--- src/rtl/fetch_pkg.sv ---
// fetch_pkg: shared instruction width, RV32 opcode constants and fetch FSM states
package fetch_pkg;
    localparam int INSTR_W = 32;
    localparam logic [6:0] OP_RTYPE  = 7'b0110011;
    localparam logic [6:0] OP_ITYPE  = 7'b0010011;
    localparam logic [6:0] OP_LOAD   = 7'b0000011;
    localparam logic [6:0] OP_STORE  = 7'b0100011;
    localparam logic [6:0] OP_BRANCH = 7'b1100011;
    typedef enum logic [1:0] {ST_IDLE, ST_REQ, ST_WAIT, ST_HOLD} state_t;
endpackage

--- src/rtl/fetch_opcode_check.sv ---
// fetch_opcode_check: flags whether an opcode is one the control unit decodes
// Ports: i_opcode - instruction bits [6:0]; o_legal - 1 for R/I-ALU/load/store/branch
module fetch_opcode_check
    import fetch_pkg::*;
(
    input  logic [6:0] i_opcode,
    output logic       o_legal
);
    assign o_legal = i_opcode inside {OP_RTYPE, OP_ITYPE, OP_LOAD, OP_STORE, OP_BRANCH};
endmodule

--- src/rtl/instr_fetch_unit.sv ---
// instr_fetch_unit: single-outstanding RV32 instruction fetch with redirect and one-entry output buffer
// Ports: clk/rst (sync, active-high); o_mem_req/o_mem_addr/i_mem_gnt/i_mem_rvalid/i_mem_rdata - memory port;
// i_redirect_valid/i_redirect_pc - branch redirect; o_out_valid/i_out_ready/o_out_instr/o_out_pc/o_out_opcode - decoder side.
// Define FETCH_ILLEGAL_CHECK_EN to add o_out_illegal (unsupported opcode while o_out_valid).
module instr_fetch_unit
    import fetch_pkg::*;
#(
    parameter int                ADDR_W   = 32,
    parameter logic [ADDR_W-1:0] RESET_PC = '0
) (
    input  logic               clk,
    input  logic               rst,
    output logic               o_mem_req,
    output logic [ADDR_W-1:0]  o_mem_addr,
    input  logic               i_mem_gnt,
    input  logic               i_mem_rvalid,
    input  logic [INSTR_W-1:0] i_mem_rdata,
    input  logic               i_redirect_valid,
    input  logic [ADDR_W-1:0]  i_redirect_pc,
    output logic               o_out_valid,
    input  logic               i_out_ready,
    output logic [INSTR_W-1:0] o_out_instr,
    output logic [ADDR_W-1:0]  o_out_pc,
`ifdef FETCH_ILLEGAL_CHECK_EN
    output logic               o_out_illegal,
`endif
    output logic [6:0]         o_out_opcode
);
    state_t              r_state, w_state_nxt;
    logic [ADDR_W-1:0]   r_pc, r_out_pc;
    logic [INSTR_W-1:0]  r_instr;
    logic                r_drop, w_drop_nxt, w_capture;
    // A response is kept only if it was not already doomed and no redirect arrives with it
    assign w_capture = (r_state == ST_WAIT) && i_mem_rvalid && !r_drop && !i_redirect_valid;
    always_comb begin
        w_state_nxt = r_state;
        w_drop_nxt  = r_drop;
        case (r_state)
            ST_IDLE: w_state_nxt = ST_REQ;
            ST_REQ: begin
                if (i_mem_gnt) begin
                    w_state_nxt = ST_WAIT;
                    w_drop_nxt  = i_redirect_valid;
                end
            end
            ST_WAIT: begin
                if (i_mem_rvalid) begin
                    w_state_nxt = w_capture ? ST_HOLD : ST_REQ;
                    w_drop_nxt  = 1'b0;
                end else begin
                    w_drop_nxt  = r_drop | i_redirect_valid;
                end
            end
            ST_HOLD: w_state_nxt = (i_redirect_valid || i_out_ready) ? ST_REQ : ST_HOLD;
            default: w_state_nxt = ST_IDLE;
        endcase
    end
    always_ff @(posedge clk) begin
        if (rst) begin
            r_state  <= ST_IDLE;
            r_pc     <= RESET_PC;
            r_drop   <= 1'b0;
            r_instr  <= '0;
            r_out_pc <= '0;
        end else begin
            r_state <= w_state_nxt;
            r_drop  <= w_drop_nxt;
            r_pc    <= i_redirect_valid ? {i_redirect_pc[ADDR_W-1:2], 2'b00}
                     : w_capture        ? r_pc + ADDR_W'(4)
                     :                    r_pc;
            if (w_capture) begin
                r_instr  <= i_mem_rdata;
                r_out_pc <= r_pc;
            end
        end
    end
    assign o_mem_req    = (r_state == ST_REQ);
    assign o_mem_addr   = r_pc;
    assign o_out_valid  = (r_state == ST_HOLD);
    assign o_out_instr  = r_instr;
    assign o_out_pc     = r_out_pc;
    assign o_out_opcode = r_instr[6:0];
`ifdef FETCH_ILLEGAL_CHECK_EN
    logic w_legal;
    fetch_opcode_check u_opcode_check (
        .i_opcode (r_instr[6:0]),
        .o_legal  (w_legal)
    );
    assign o_out_illegal = o_out_valid & ~w_legal;
`endif
endmodule
--- config.mk ---
export PLATFORM = asap7
export DESIGN_NAME = instr_fetch_unit
export DESIGN_NICKNAME = d
export VERILOG_FILES = /design/src/rtl/fetch_pkg.sv /design/src/rtl/fetch_opcode_check.sv /design/src/rtl/instr_fetch_unit.sv
export SDC_FILE = /design/constraint.sdc
export NUM_CORES = 1
export LEC_CHECK = 0
export ABC_AREA = 1
export BUFFER_PORTS_ARGS = -buffer_cell BUFx2_ASAP7_75t_R
export CELL_PAD_IN_SITES_DETAIL_PLACEMENT = 0
export CELL_PAD_IN_SITES_GLOBAL_PLACEMENT = 2
export CORE_MARGIN = 1
export CORE_UTILIZATION = 33
export CORNER = BC
export CTS_BUF_LIST = BUFx4_ASAP7_75t_R BUFx8_ASAP7_75t_R BUFx16f_ASAP7_75t_R
export DETAILED_ROUTE_END_ITERATION = 10
export PLACE_DENSITY_LB_ADDON = 0.2
export SYNTH_ARGS = -nofsm -noshare
export SYNTH_HDL_FRONTEND = slang
export SYNTH_SLANG_ARGS = --single-unit
--- constraint.sdc ---
# times in ps, capacitances in fF
create_clock -name clk -period 180 [get_ports clk]
set_input_delay 27 -clock clk [delete_from_list [all_inputs] [get_ports clk]]
set_output_delay 27 -clock clk [all_outputs]
set_load 3 [all_outputs]
* Word-level counts from Yosys, hierarchy flattened *
Cells that the tools add are included.

word-level totals
  bits in registers = 99
  bits of input ports = 70
  output and inout port bits = 105
  word-level logic and storage cells = 35

cells by class
  add/sub/neg operators = 1
  equality and inequality tests = 5
  mux-type cells = 10
  bitwise operators = 1
  reductions and logical operators = 12

operators by type and width
  operator                                                number
  two-way mux 32 bit                                      2
  adder 32 x 3 -> 32 bit (second input constant)          1
  two-way mux 2 bit                                       4
  case mux 2 bit (4 select lines)                         1
  equality test 2 bit (second input constant)             2
  AND reduction 2 bit                                     2
  nonzero test 2 bit                                      2
  logical AND 1 bit                                       3
  equality test 2 x 1 -> 1 bit (second input constant)    1
  zero test 1 bit                                         2
  zero test 2 bit                                         1
  two-way mux 1 bit                                       2
  inequality test 2 x 1 -> 1 bit (second input constant)  1
  inequality test 2 bit (second input constant)           1
  case mux 1 bit (2 select lines)                         1
  OR reduction 2 bit                                      1
  logical OR 1 bit                                        1
  OR 1 bit                                                1

* Depth between registers and ports, before layout *
Gate-level depths: netlist (run 1).

  word-level depth = 7
  depth in mapped cells = 10
  gate-level depth less buffers = 9

* Worst setup path before layout (run 1) *
No wires, ideal clock.

  path kind = register to register
  start = register r_pc[3] (netlist: o_mem_addr[3])
  end = register r_pc[18] (netlist: o_mem_addr[18])
  setup time = 13.9 ps
  arrival = 161.6 ps
  data required time = 166.1 ps
  slack = 4.6 ps
  cell stages (with the launch flop) = 8
  path buffers = 0
  period minus slack after synthesis = 175.4 ps
  cell sequence = DFFHQNx1 -> NOR2x2 -> NAND2x2 -> NOR2x2 -> NAND2x2 -> NAND2x1 -> AO21x1 -> AOI21x1

on the way
  cells in the longest elaborated chain, start to end = 3

ends and longest elaborated chain
  element                 line                    text
  start, declared         instr_fetch_unit.sv:30  logic [ADDR_W-1:0] r_pc, r_out_pc;
  start signal, assigned  instr_fetch_unit.sv:68  r_pc <= i_redirect_valid ? {i_redirect_pc[ADDR_W-1:2], 2'b00}
  adder 32 x 3 -> 32 bit  instr_fetch_unit.sv:69  : w_capture ? r_pc + ADDR_W'(4)
  two-way mux 32 bit      instr_fetch_unit.sv:69
  two-way mux 32 bit      instr_fetch_unit.sv:68

Every way passes these cells. The select of a mux whose other input is x is not followed.
A chain may end at the register's enable or synchronous reset.

* Worst setup path after layout (run 1) *
  start = register r_drop
  end = register r_instr[13] (netlist: o_out_instr[13])

on the way
  cells in the longest elaborated chain, start to end = 3

ends and longest elaborated chain
  element                         line                    text
  start, declared                 instr_fetch_unit.sv:32  logic r_drop, w_drop_nxt, w_capture;
  start signal, assigned          instr_fetch_unit.sv:67  r_drop <= w_drop_nxt;
  zero test 1 bit                 instr_fetch_unit.sv:34  assign w_capture = (r_state == ST_WAIT) && i_mem_rvalid && !r_drop && !i_redirect_valid;
  logical AND 1 bit (2 in a row)  instr_fetch_unit.sv:34
  end signal, assigned            instr_fetch_unit.sv:72  r_instr <= i_mem_rdata;
  end, declared                   instr_fetch_unit.sv:31  logic [INSTR_W-1:0] r_instr;

Every way passes these cells.

==> qor.txt, run 1 <==
Outcome: finished clean
DRT Pass-1 Iters: 3
Synth unique cells: 30
Final setup vio count: 0
Slowest cell delay on critical path: 41 ps
Reg2reg path depth: 8
Slew margin rel.: 71.7%
Hold depth: 4
Max-Cap Viols: 0
PortBufs: 168
Antenna Cells: 0
CP bufs+invs: 4
Global Route Usage Sum: 8.19%
Unrepaired setup endpoints after global routing: yes
Cells after Synth: 620
Max Fclk: 5.68 GHz
Largest family of logic cells by synthesized area: compound AO/OA/AOI/OAI gates
Xor and xnor area share after synthesis: 0.847%
Drc violations: 0
Vias in the first global route: 6308
Post-synthesis sequential area ratio: 36.6%
Core area: 224 um2
Commonest non-fill, non-tap cell in the layout: BUFx2
Top delay family on crit path: buffers and inverters
Worst reg-to-reg setup slack: 4 ps
Routed via count: 6389
Die Y: 17.1 um
Synth warn: 1
Worst-Skew Late Latency: 52 ps
Crit path max fanout: 25
Max VDD drop: 0.00497 V
Place WS: -4.20 ps
Hold_ws: 1.84 ps
WS Path Type: reg -> reg
Final WS setup: 3.87 ps
Die ar.: 294 um2
Seq cells post-synth: 95
Critical path capture point type: register
HP Class: in -> reg
CP arrival: 219 ps
Post-route setup TNS: 0 ps
Total Power: 1.73 mW
RR Endpoint: o_out_instr[13]
CTS Buf Count: 9
Pwr per Cell Area: 16500 nW/um2
WL/cell: 1.95 um
CTS HTree Levels: 3
Share of layout cells above drive strength 1: 56.0%
Mean post-synth cell area: 0.122 um2
Most frequent cells in the layout: BUFx2 (259), INVx1 (97), OA21x2 (97)
Post-DP HPWL: 1.46 mm
CP max stage cell: DFFHQNx1
LEAKAGE: 72.0 nW
Worst-margin pin slew: 90.6 ps
Period minus WS final: 176 ps
Worst Hold Path EP: o_mem_addr[11]
Simple-gate share of the synthesized area: 20.5%
Post-Route WL: 2.03 mm
Final period util: 97.9%
Root buf cell: BUFx4
Global-route wire length before repair: 3.12 mm
CP Cell Sequence: INVx1 -> NOR2x2 -> NAND2x2 -> NOR2x2 -> BUFx6f -> INVx5 -> BUFx6f -> OA21x2
Row cnt: 55
Final Wtd Congestion: 0.534
Largest net degree at the start of global routing: 48
Final slew viol count: 0
Antenna Nets Post-Route: 0
Clk_skew: 4.61 ps
Initial DRC count: 49
Vias per std cell: 6.13
Worst EP required: 223 ps
Layout area overhead: 39.2%
Synthesized area: 75.7 um2
Share of flip-flops with an asynchronous set or reset: 0%
Bufs on Longest Clock Path: 2
CTS tree: built
Reg clk slew, reported paths: 25 ps
Final core utilization: 47.1%
Compound-Gate Fraction of Synth Area: 30.8%
WP depth: 8
Gr ovfl total: 0
CTS sink count: 95
R2R Path Start: r_drop
Die Wd: 17.1 um
Adder and majority gate portion of the synthesized area: 0%
Top FF cell, synth: DFFHQNx1
Fillcell total: 1227
Startpoint Class: register
Critical hold path startpoint: i_redirect_pc[11]
CP startpoint: r_drop
Final nets: 997
Initial Util: 33.8%
Final-report hold violation count: 0
# IOs: 175
-- state kept, by name, summed over array words and instances (netlist names) --
register	count
o_mem_addr	30
o_out_instr	32
o_out_pc	30
r_drop	1
r_state	2
-- per-layer routing --
layer	global-route usage, %	wire [um]
M3	15.7	932
M7	0	0
M4	2.45	136
M5	2.54	80
M2	19.3	879
M6	0	0
-- final cells by class --
type / count / area [um2] / share of cell area, %
Inverter: 109 / 4.99 / 4.73
Multi-Input combinational cell: 371 / 39.8 / 37.8
Tie cell: 4 / 0.175 / 0.166
Timing Repair Buffer: 337 / 27.8 / 26.3
Clock inverter: 7 / 0.802 / 0.761
Sequential cell: 95 / 27.7 / 26.3
Tap cell: 110 / 3.21 / 3.04
Clock buffer: 9 / 0.919 / 0.872
-- worst reg2reg max path, stage delays in order, from the launching register on --
cell and delay [ps]:
DFFHQNx1 41, INVx1 14, NOR2x2 11, NAND2x2 13, NOR2x2 13, BUFx6f 17
INVx5 10, BUFx6f 22, OA21x2 27
-- synthesized netlist by cell type (5+ instances only) --
library cell | count | area (um2)
OAI21x1 | 22 | 2.57
OA21x2 | 97 | 9.90
BUFx2 | 32 | 2.33
AOI21x1 | 44 | 5.13
NAND2x1 | 54 | 4.72
NAND2x2 | 6 | 0.875
AO21x1 | 12 | 1.05
AOI211x1 | 9 | 1.57
INVx1 | 106 | 4.64
DFFHQNx1 | 95 | 27.7
BUFx3 | 7 | 0.612
OA211x2 | 9 | 1.05
NAND3x1 | 10 | 1.60
OR2x2 | 5 | 0.437
AOI22x1 | 11 | 1.60
AND2x2 | 25 | 2.19
AND3x1 | 7 | 0.612
NOR2x1 | 45 | 3.94
-- report_power, final --
| part | switching, mW | internal (mW) |
|---|---|---|
| registers | 0.0215 | 0.832 |
| logic | 0.193 | 0.195 |
| clock network | 0.334 | 0.158 |
-- how the worst max path moves through the flow --
stage	endpoint	slack, ps
floorplan	o_mem_addr[18]	5
global placement	o_mem_addr[16]	-5
detailed placement	o_mem_addr[16]	-4
CTS	o_mem_addr[7]	0.5
global route	o_mem_addr[29]	-3
finish	o_out_instr[13]	4
-- through the flow --
stage,std cells,cell area [um2]
2_1_floorplan,623,75.8
3_3_place_gp,904,92.7
3_5_place_dp,904,92.7
4_1_cts,1022,102
5_1_grt,1042,105
6_report,1042,105
-- cells by family (layout without fill, tap and decap cells) --
group | count (synthesis) | after routing
compound gates | 207 | 207
simple gates | 160 | 160
buf+inv | 153 | 462
flops | 95 | 95
xor+xnor | 4 | 4
other cells | 1 | 4
-- what timing repair did --
action                                  CTS  global route
pin swaps                                 2             9
endpoints found under the setup margin   14            58
hold endpoints to repair                 60             0
resized for setup                        10            33
hold buffers                             96             0
setup buffers                             6            17
gates cloned                              0             4
No activity file was read; power rests on OpenSTA's default activity.
==> inputs of run 2 (changes only) <==
--- a/config.mk
+++ b/config.mk
@@ -15,6 +15,7 @@
 export CTS_BUF_LIST = BUFx4_ASAP7_75t_R BUFx8_ASAP7_75t_R BUFx16f_ASAP7_75t_R
 export DETAILED_ROUTE_END_ITERATION = 10
 export PLACE_DENSITY_LB_ADDON = 0.2
+export RECOVER_POWER = 25
 export SYNTH_ARGS = -nofsm -noshare
 export SYNTH_HDL_FRONTEND = slang
 export SYNTH_SLANG_ARGS = --single-unit
==> run 2 against run 1 <==
Against the previous run: routed wire length did not move; global-route usage did not move; first-iteration DRC count did not move; clock skew did not move; register-to-register slack barely moved; critical path depth did not move; worst setup slack barely moved; via count did not move; total power barely moved; clock power barely moved; flip-flop and latch count did not move.
==> qor.txt, run 2 (synthesized netlist as in run 1, its figures left out) <==
Hold_ws: 1.84 ps (unchanged)
WL M4: 136 um (unchanged)
Worst-margin pin slew: 90.6 ps (about the same)
Final nets: 997 (unchanged)
Final-report hold violation count: 0 (unchanged)
Crit path max fanout: 25 (unchanged)
Final core utilization: 47.1% (about the same)
CP arrival: 219 ps (about the same)
PortBufs: 168 (unchanged)
Core area: 224 um2 (unchanged)
Max Fclk: 5.68 GHz (about the same)
# IOs: 175 (unchanged)
Max reg flops: 32 (unchanged)
Final setup vio count: 0 (unchanged)
Global Route Usage Sum: 8.19% (unchanged)
Initial Util: 33.8% (unchanged)
Pwr per Cell Area: 16500 nW/um2 (about the same)
Final Wtd Congestion: 0.534 (unchanged)
Slew margin rel.: 71.7% (about the same)
M2 WL: 879 um (unchanged)
Max-Cap Viols: 0 (unchanged)
M3 wire len: 932 um (unchanged)
Worst-Skew Late Latency: 52 ps (about the same)
CTS Buf Count: 9 (unchanged)
WS Path Type: reg -> reg (unchanged)
Reg clk slew, reported paths: 25 ps (about the same)
Commonest non-fill, non-tap cell in the layout: BUFx2 (unchanged)
CTS HTree Levels: 3 (unchanged)
Max VDD drop: 0.00497 V (about the same)
Root buf cell: BUFx4 (unchanged)
Layout area overhead: 39.2% (about the same)
WL/cell: 1.95 um (unchanged)
Antenna Nets Post-Route: 0 (unchanged)
Drc violations: 0 (unchanged)
HP Class: in -> reg (unchanged)
CTS sink count: 95 (unchanged)
Vias in the first global route: 6308 (unchanged)
Final slew viol count: 0 (unchanged)
Fillcell total: 1228 (was 1227)
Vias per std cell: 6.13 (unchanged)
Unrepaired setup endpoints after global routing: yes (unchanged)
Post-DP HPWL: 1.46 mm (unchanged)
DRT Pass-1 Iters: 3 (unchanged)
Hold depth: 4 (unchanged)
Period minus WS final: 176 ps (about the same)
Outcome: finished clean (unchanged)
Final period util: 97.8% (was 97.9%)
Bufs on Longest Clock Path: 2 (unchanged)
Startpoint Class: register (unchanged)
Die Y: 17.1 um (unchanged)
Largest net degree at the start of global routing: 48 (unchanged)
Row cnt: 55 (unchanged)
Most frequent cells in the layout: BUFx2 (260), INVx1 (97), OA21x2 (97) (was BUFx2 (259), INVx1 (97), OA21x2 (97))
Die ar.: 294 um2 (unchanged)
Post-Route WL: 2.03 mm (unchanged)
CTS tree: built (unchanged)
Die Wd: 17.1 um (unchanged)
Initial DRC count: 49 (unchanged)
Routed via count: 6389 (unchanged)
Gr ovfl total: 0 (unchanged)
Critical path capture point type: register (unchanged)
Worst EP required: 223 ps (about the same)
Share of layout cells above drive strength 1: 56.0% (unchanged)
Antenna Cells: 0 (unchanged)
Clk_skew: 4.61 ps (unchanged)
Global-route wire length before repair: 3.12 mm (unchanged)
LEAKAGE: 72.0 nW (about the same)
Reg2reg path depth: 8 (unchanged)
run 2: cell count changes in the layout (fill, tap and decap cells not counted):
cell   change
BUFx3      -1
BUFx2      +1
run 2: critical path: stages (launching register included):
cell and delay [ps]:
DFFHQNx1 41, INVx1 14, NOR2x2 11, NAND2x2 13, NOR2x2 13, BUFx6f 17
INVx5 9, BUFx6f 21, OA21x2 21
run 2: worst paths after layout:
check / startpoint / endpoint / slack [ps]
max reg2reg: r_drop / o_out_instr[13] / 4
min reg2reg: o_out_pc[29] / o_out_pc[29] / 41
max: r_drop / o_out_instr[13] / 4
min: i_redirect_pc[11] / o_mem_addr[11] / 2
run 2: layout make-up:
| cell class | instances | area (um2) | area share [%] |
|---|---|---|---|
| clock buffers | 9 | 0.919 | 0.872 |
| clock inverters | 7 | 0.802 | 0.761 |
| inverters | 109 | 4.99 | 4.73 |
| multi-input cells | 371 | 39.8 | 37.8 |
| flip-flops and latches | 95 | 27.7 | 26.3 |
| well taps | 110 | 3.21 | 3.04 |
| tie cells | 4 | 0.175 | 0.166 |
| repair buffers | 337 | 27.7 | 26.3 |
run 2: report_power, final:
group / total, mW / switching (mW) / internal, mW
Clock: 0.492 / 0.334 / 0.158
Combinational: 0.388 / 0.193 / 0.195
Sequential: 0.854 / 0.0215 / 0.832
Total: 1.73 / 0.549 / 1.19
run 2: what timing repair did:
item	CTS	global route
endpoints found under the setup margin	14	58
pin swaps	2	9
hold endpoints to repair	60	0
cloned	0	4
gates resized for setup	10	33
setup buffers	6	17
hold buffers	96	0
run 2: metrics by stage:
| stage | power [mW] | worst slack, ps | cell area, um2 | TNS, ps | cells |
|---|---|---|---|---|---|
| 2_1_floorplan | 1.10 | 4.55 | 75.8 | 0 | 623 |
| 3_3_place_gp | 1.20 | -5.03 | 92.7 | -10.1 | 904 |
| 3_5_place_dp | 1.21 | -4.20 | 92.7 | -11.4 | 904 |
| 4_1_cts | 1.73 | 0.490 | 102 | 0 | 1022 |
| 5_1_grt | 1.78 | -2.98 | 105 | -20.8 | 1042 |
| 6_report | 1.73 | 3.89 | 105 | 0 | 1042 |
run 2: routing by layer:
metal,part of all wire [%],global-route usage (%)
M7,0,0
M3,46,15.7
M5,3.9,2.54
M4,6.7,2.45
M6,0,0
M2,43,19.3
==> inputs of run 3 (changes only) <==
--- a/config.mk
+++ b/config.mk
@@ -5,12 +5,11 @@
 export SDC_FILE = /design/constraint.sdc
 export NUM_CORES = 1
 export LEC_CHECK = 0
-export ABC_AREA = 1
 export BUFFER_PORTS_ARGS = -buffer_cell BUFx2_ASAP7_75t_R
 export CELL_PAD_IN_SITES_DETAIL_PLACEMENT = 0
 export CELL_PAD_IN_SITES_GLOBAL_PLACEMENT = 2
 export CORE_MARGIN = 1
-export CORE_UTILIZATION = 33
+export CORE_UTILIZATION = 31
 export CORNER = BC
 export CTS_BUF_LIST = BUFx4_ASAP7_75t_R BUFx8_ASAP7_75t_R BUFx16f_ASAP7_75t_R
 export DETAILED_ROUTE_END_ITERATION = 10
==> run 3 against run 2 <==
Against the previous run: synthesized cell count is 11% lower; hold slack gained 0.11 ps; register-to-register slack got worse by 25 ps; via count decreased by 7.4%; highest routed layer unchanged; sequential power barely moved; largest power group unchanged; clock power increased by 11%; clock-buffer cell count increased by 4; flip-flop and latch count is the same; clock skew shrank 0.78 ps; utilization down 4.1 points; total power is 0.32% lower; the run now ends with negative setup slack unresolved; routed wire length fell by 6.7%.
==> qor.txt, run 3 <==
Area after DPL: 85.8 um2 (was 92.7 um2)
Routed via count: 5917 (was 6389)
Share of layout cells above drive strength 1: 56.9% (was 56.0%)
Gr ovfl total: 0 (unchanged)
Clk_skew: 3.83 ps (was 4.61 ps)
Die ar.: 281 um2 (was 294 um2)
Reg clk slew, reported paths: 22 ps (was 25 ps)
Startpoint Class: register (unchanged)
Fillcell total: 1175 (was 1228)
Worst Hold Path EP: o_mem_addr[30] (was o_mem_addr[11])
Die Y: 16.8 um (was 17.1 um)
Max reg flops: 32 (unchanged)
HP Class: in -> reg (unchanged)
Slew margin rel.: 83.6% (was 71.7%)
DRT Pass-1 Iters: 4 (was 3)
Worst-Skew Late Latency: 50 ps (was 52 ps)
Post-synth top cells: INVx1 (103), DFFHQNx1 (95), OA211x2 (65), BUFx2 (45), NAND2x1 (37) (was INVx1 (106), OA21x2 (97), DFFHQNx1 (95), NAND2x1 (54), NOR2x1 (45))
Max VDD drop: 0.00539 V (was 0.00497 V)
Initial Util: 31.5% (was 33.8%)
Top FF cell, synth: DFFHQNx1 (unchanged)
Placed Cells incl. Taps: 845 (was 904)
Synthesized area: 67.6 um2 (was 75.7 um2)
Max Fclk: 4.96 GHz (was 5.68 GHz)
Post-DP HPWL: 1.39 mm (was 1.46 mm)
Antenna Cells: 0 (unchanged)
PortBufs: 168 (unchanged)
Cells after Synth: 550 (was 620)
CTS sink count: 95 (unchanged)
Vias in the first global route: 5424 (was 6308)
M3 wire len: 805 um (was 932 um)
Unrepaired setup endpoints after global routing: yes (unchanged)
Bufs on Longest Clock Path: 2 (unchanged)
Root buf cell: BUFx4 (unchanged)
CTS HTree Levels: 3 (unchanged)
Commonest non-fill, non-tap cell in the layout: BUFx2 (unchanged)
Top cells by area, synth: DFFHQNx1 (41%), OA211x2 (11%), INVx1 (6.7%) (was DFFHQNx1 (37%), OA21x2 (13%), AOI21x1 (6.8%))
R2R Path Start: o_mem_addr[4] (was r_drop)
M2 WL: 792 um (was 879 um)
Hold depth: 3 (was 4)
Row cnt: 54 (was 55)
Post-synthesis sequential area ratio: 41.0% (was 36.6%)
Share of flip-flops with an asynchronous set or reset: 0% (unchanged)
LEAKAGE: 66.6 nW (was 72.0 nW)
CTS tree: built (unchanged)
Worst-margin pin slew: 52.6 ps (was 90.6 ps)
Vias per std cell: 6.63 (was 6.13)
CP arrival: 241 ps (was 219 ps)
Final WS setup: -21.6 ps (was 3.89 ps)
Sequential cell area: 27.7 um2 (about the same)
Largest family of logic cells by synthesized area: compound AO/OA/AOI/OAI gates (unchanged)
# IOs: 175 (unchanged)
CTS Buf Count: 9 (unchanged)
Adder and majority gate portion of the synthesized area: 0% (unchanged)
Simple-gate share of the synthesized area: 18.9% (was 20.5%)
Reg2reg path depth: 6 (was 8)
Crit path max fanout: 5 (was 25)
Post-route insts no fill: 892 (was 1042)
Period minus WS final: 202 ps (was 176 ps)
Antenna Nets Post-Route: 0 (unchanged)
Place WS: -23.1 ps (was -4.20 ps)
Critical hold path startpoint: i_redirect_pc[30] (was i_redirect_pc[11])
RR Endpoint: o_mem_addr[22] (was o_out_instr[13])
WS Path Type: reg -> reg (unchanged)
Die Wd: 16.8 um (was 17.1 um)
Post-route cell area: 92.1 um2 (was 105 um2)
Final-report hold violation count: 0 (unchanged)
Initial DRC count: 103 (was 49)
Synth warn: 1 (unchanged)
Final period util: 112% (was 97.8%)
Final nets: 849 (was 997)
Yosys top cell by area: DFFHQNx1 (unchanged)
Count leader, synth: INVx1 (unchanged)
Critical path capture point type: register (unchanged)
Mean post-synth cell area: 0.123 um2 (was 0.122 um2)
Worst reg-to-reg setup slack: -22 ps (was 4 ps)
Xor and xnor area share after synthesis: 0.496% (was 0.847%)
Final core utilization: 43.0% (was 47.1%)
Most frequent cells in the layout: BUFx2 (175), INVx1 (97), DFFHQNx1 (92) (was BUFx2 (260), INVx1 (97), OA21x2 (97))
Final setup vio count: 36 (was 0)
Layout area overhead: 36.3% (was 39.2%)
Drc violations: 0 (unchanged)
Global-route wire length before repair: 2.77 mm (was 3.12 mm)
Post-Route WL: 1.89 mm (was 2.03 mm)
WL/cell: 2.12 um (was 1.95 um)
Pwr per Cell Area: 18800 nW/um2 (was 16500 nW/um2)
Max-Cap Viols: 0 (unchanged)
Compound-Gate Fraction of Synth Area: 26.8% (was 30.8%)
Synth top area share: 41.0% (was 36.6%)
Outcome: finished, violations left (was finished clean)
Global Route Usage Sum: 7.71% (was 8.19%)
Final Wtd Congestion: 0.557 (was 0.534)
Failing checks: negative setup slack
Final slew viol count: 0 (unchanged)
Worst EP required: 219 ps (was 223 ps)
Largest net degree at the start of global routing: 31 (was 48)
Total Power: 1.73 mW (about the same)
WL M4: 166 um (was 136 um)
Seq cells post-synth: 95 (unchanged)
Synth unique cells: 35 (was 30)
Core area: 214 um2 (was 224 um2)
Multi-input gate area: 31.8 um2 (was 39.8 um2)
[run 3: cell types whose count changed in the layout (fill, tap and decap cells not counted), moves of 15 or more]
| cell | before | now |
|---|---|---|
| OA21x2 | 97 | 33 |
| AOI21x1 | 44 | 8 |
| NAND2x1 | 53 | 37 |
| OR4x1 | 0 | 16 |
| AND2x2 | 24 | 9 |
| BUFx2 | 260 | 175 |
| AO32x1 | 0 | 19 |
| OAI21x1 | 22 | 5 |
| NOR2x1 | 42 | 14 |
| OR2x2 | 5 | 34 |
| OA211x2 | 9 | 65 |
[run 3: through the flow]
step | setup TNS (ps) | hold WS [ps]
final | -278 | 1.95
after global routing | -439 | 0.0854
after CTS | -249 | 0.0826
after detailed placement | -620 | 43.3
after global placement | -582 | 43.3
after floorplan | -465 | 29.3
[run 3: worst max-delay path, cell delays in order, from the launching register on]
cell and delay [ps]:
DFFHQNx1 41, OR5x1 45, OR4x1 39, BUFx3 20
OA21x2 17, OR3x1 21, AOI21x1 8
[run 3: layout make-up]
| type | instances | area share (%) |
|---|---|---|
| multi-input cells | 300 | 34.5 |
| flip-flops and latches | 95 | 30.1 |
| repair buffers | 266 | 24.5 |
| inverters | 103 | 5.02 |
| well taps | 108 | 3.42 |
| clock buffers | 13 | 1.92 |
| clock inverters | 3 | 0.253 |
| tie cells | 4 | 0.190 |
[run 3: logic make-up (layout without fill, tap and decap cells)]
kind of cell | count (synthesis) | count (layout)
buffers and inverters | 155 | 385
AO/OA/AOI/OAI | 157 | 157
other | 1 | 4
flip-flops | 95 | 95
AND/OR/NAND/NOR | 140 | 141
XOR/XNOR | 2 | 2
[run 3: how the worst max path moves through the flow]
stage	start	endpoint	cells after the start
floorplan	o_mem_addr[3]	o_mem_addr[17]	7
global placement	o_mem_addr[3]	o_mem_addr[24]	6
detailed placement	o_mem_addr[3]	o_mem_addr[16]	6
CTS	o_mem_addr[4]	o_mem_addr[22]	6
global route	o_mem_addr[4]	o_mem_addr[22]	6
finish	o_mem_addr[4]	o_mem_addr[22]	6
[run 3: routing by layer]
metal	global-route usage, %	part of all wire [%]
M6	0	0
M7	0	0
M2	17.9	42
M3	13.6	43
M4	2.77	8.8
M5	3.82	6.8
[run 3: repair_timing]
action                     CTS  global route
hold endpoints to repair     7             1
gates resized for setup     21            25
cloned                       1             6
hold buffers                 7             1
setup buffers                4            13
setup endpoints to repair   58            73
pin swaps                   19            11
[run 3: power by group]
part | switching [mW] | leakage (nW) | internal, mW
Combinational | 0.162 | 49.3 | 0.170
Clock | 0.291 | 1.65 | 0.255
Sequential | 0.0185 | 15.7 | 0.833
Total | 0.471 | 66.6 | 1.26
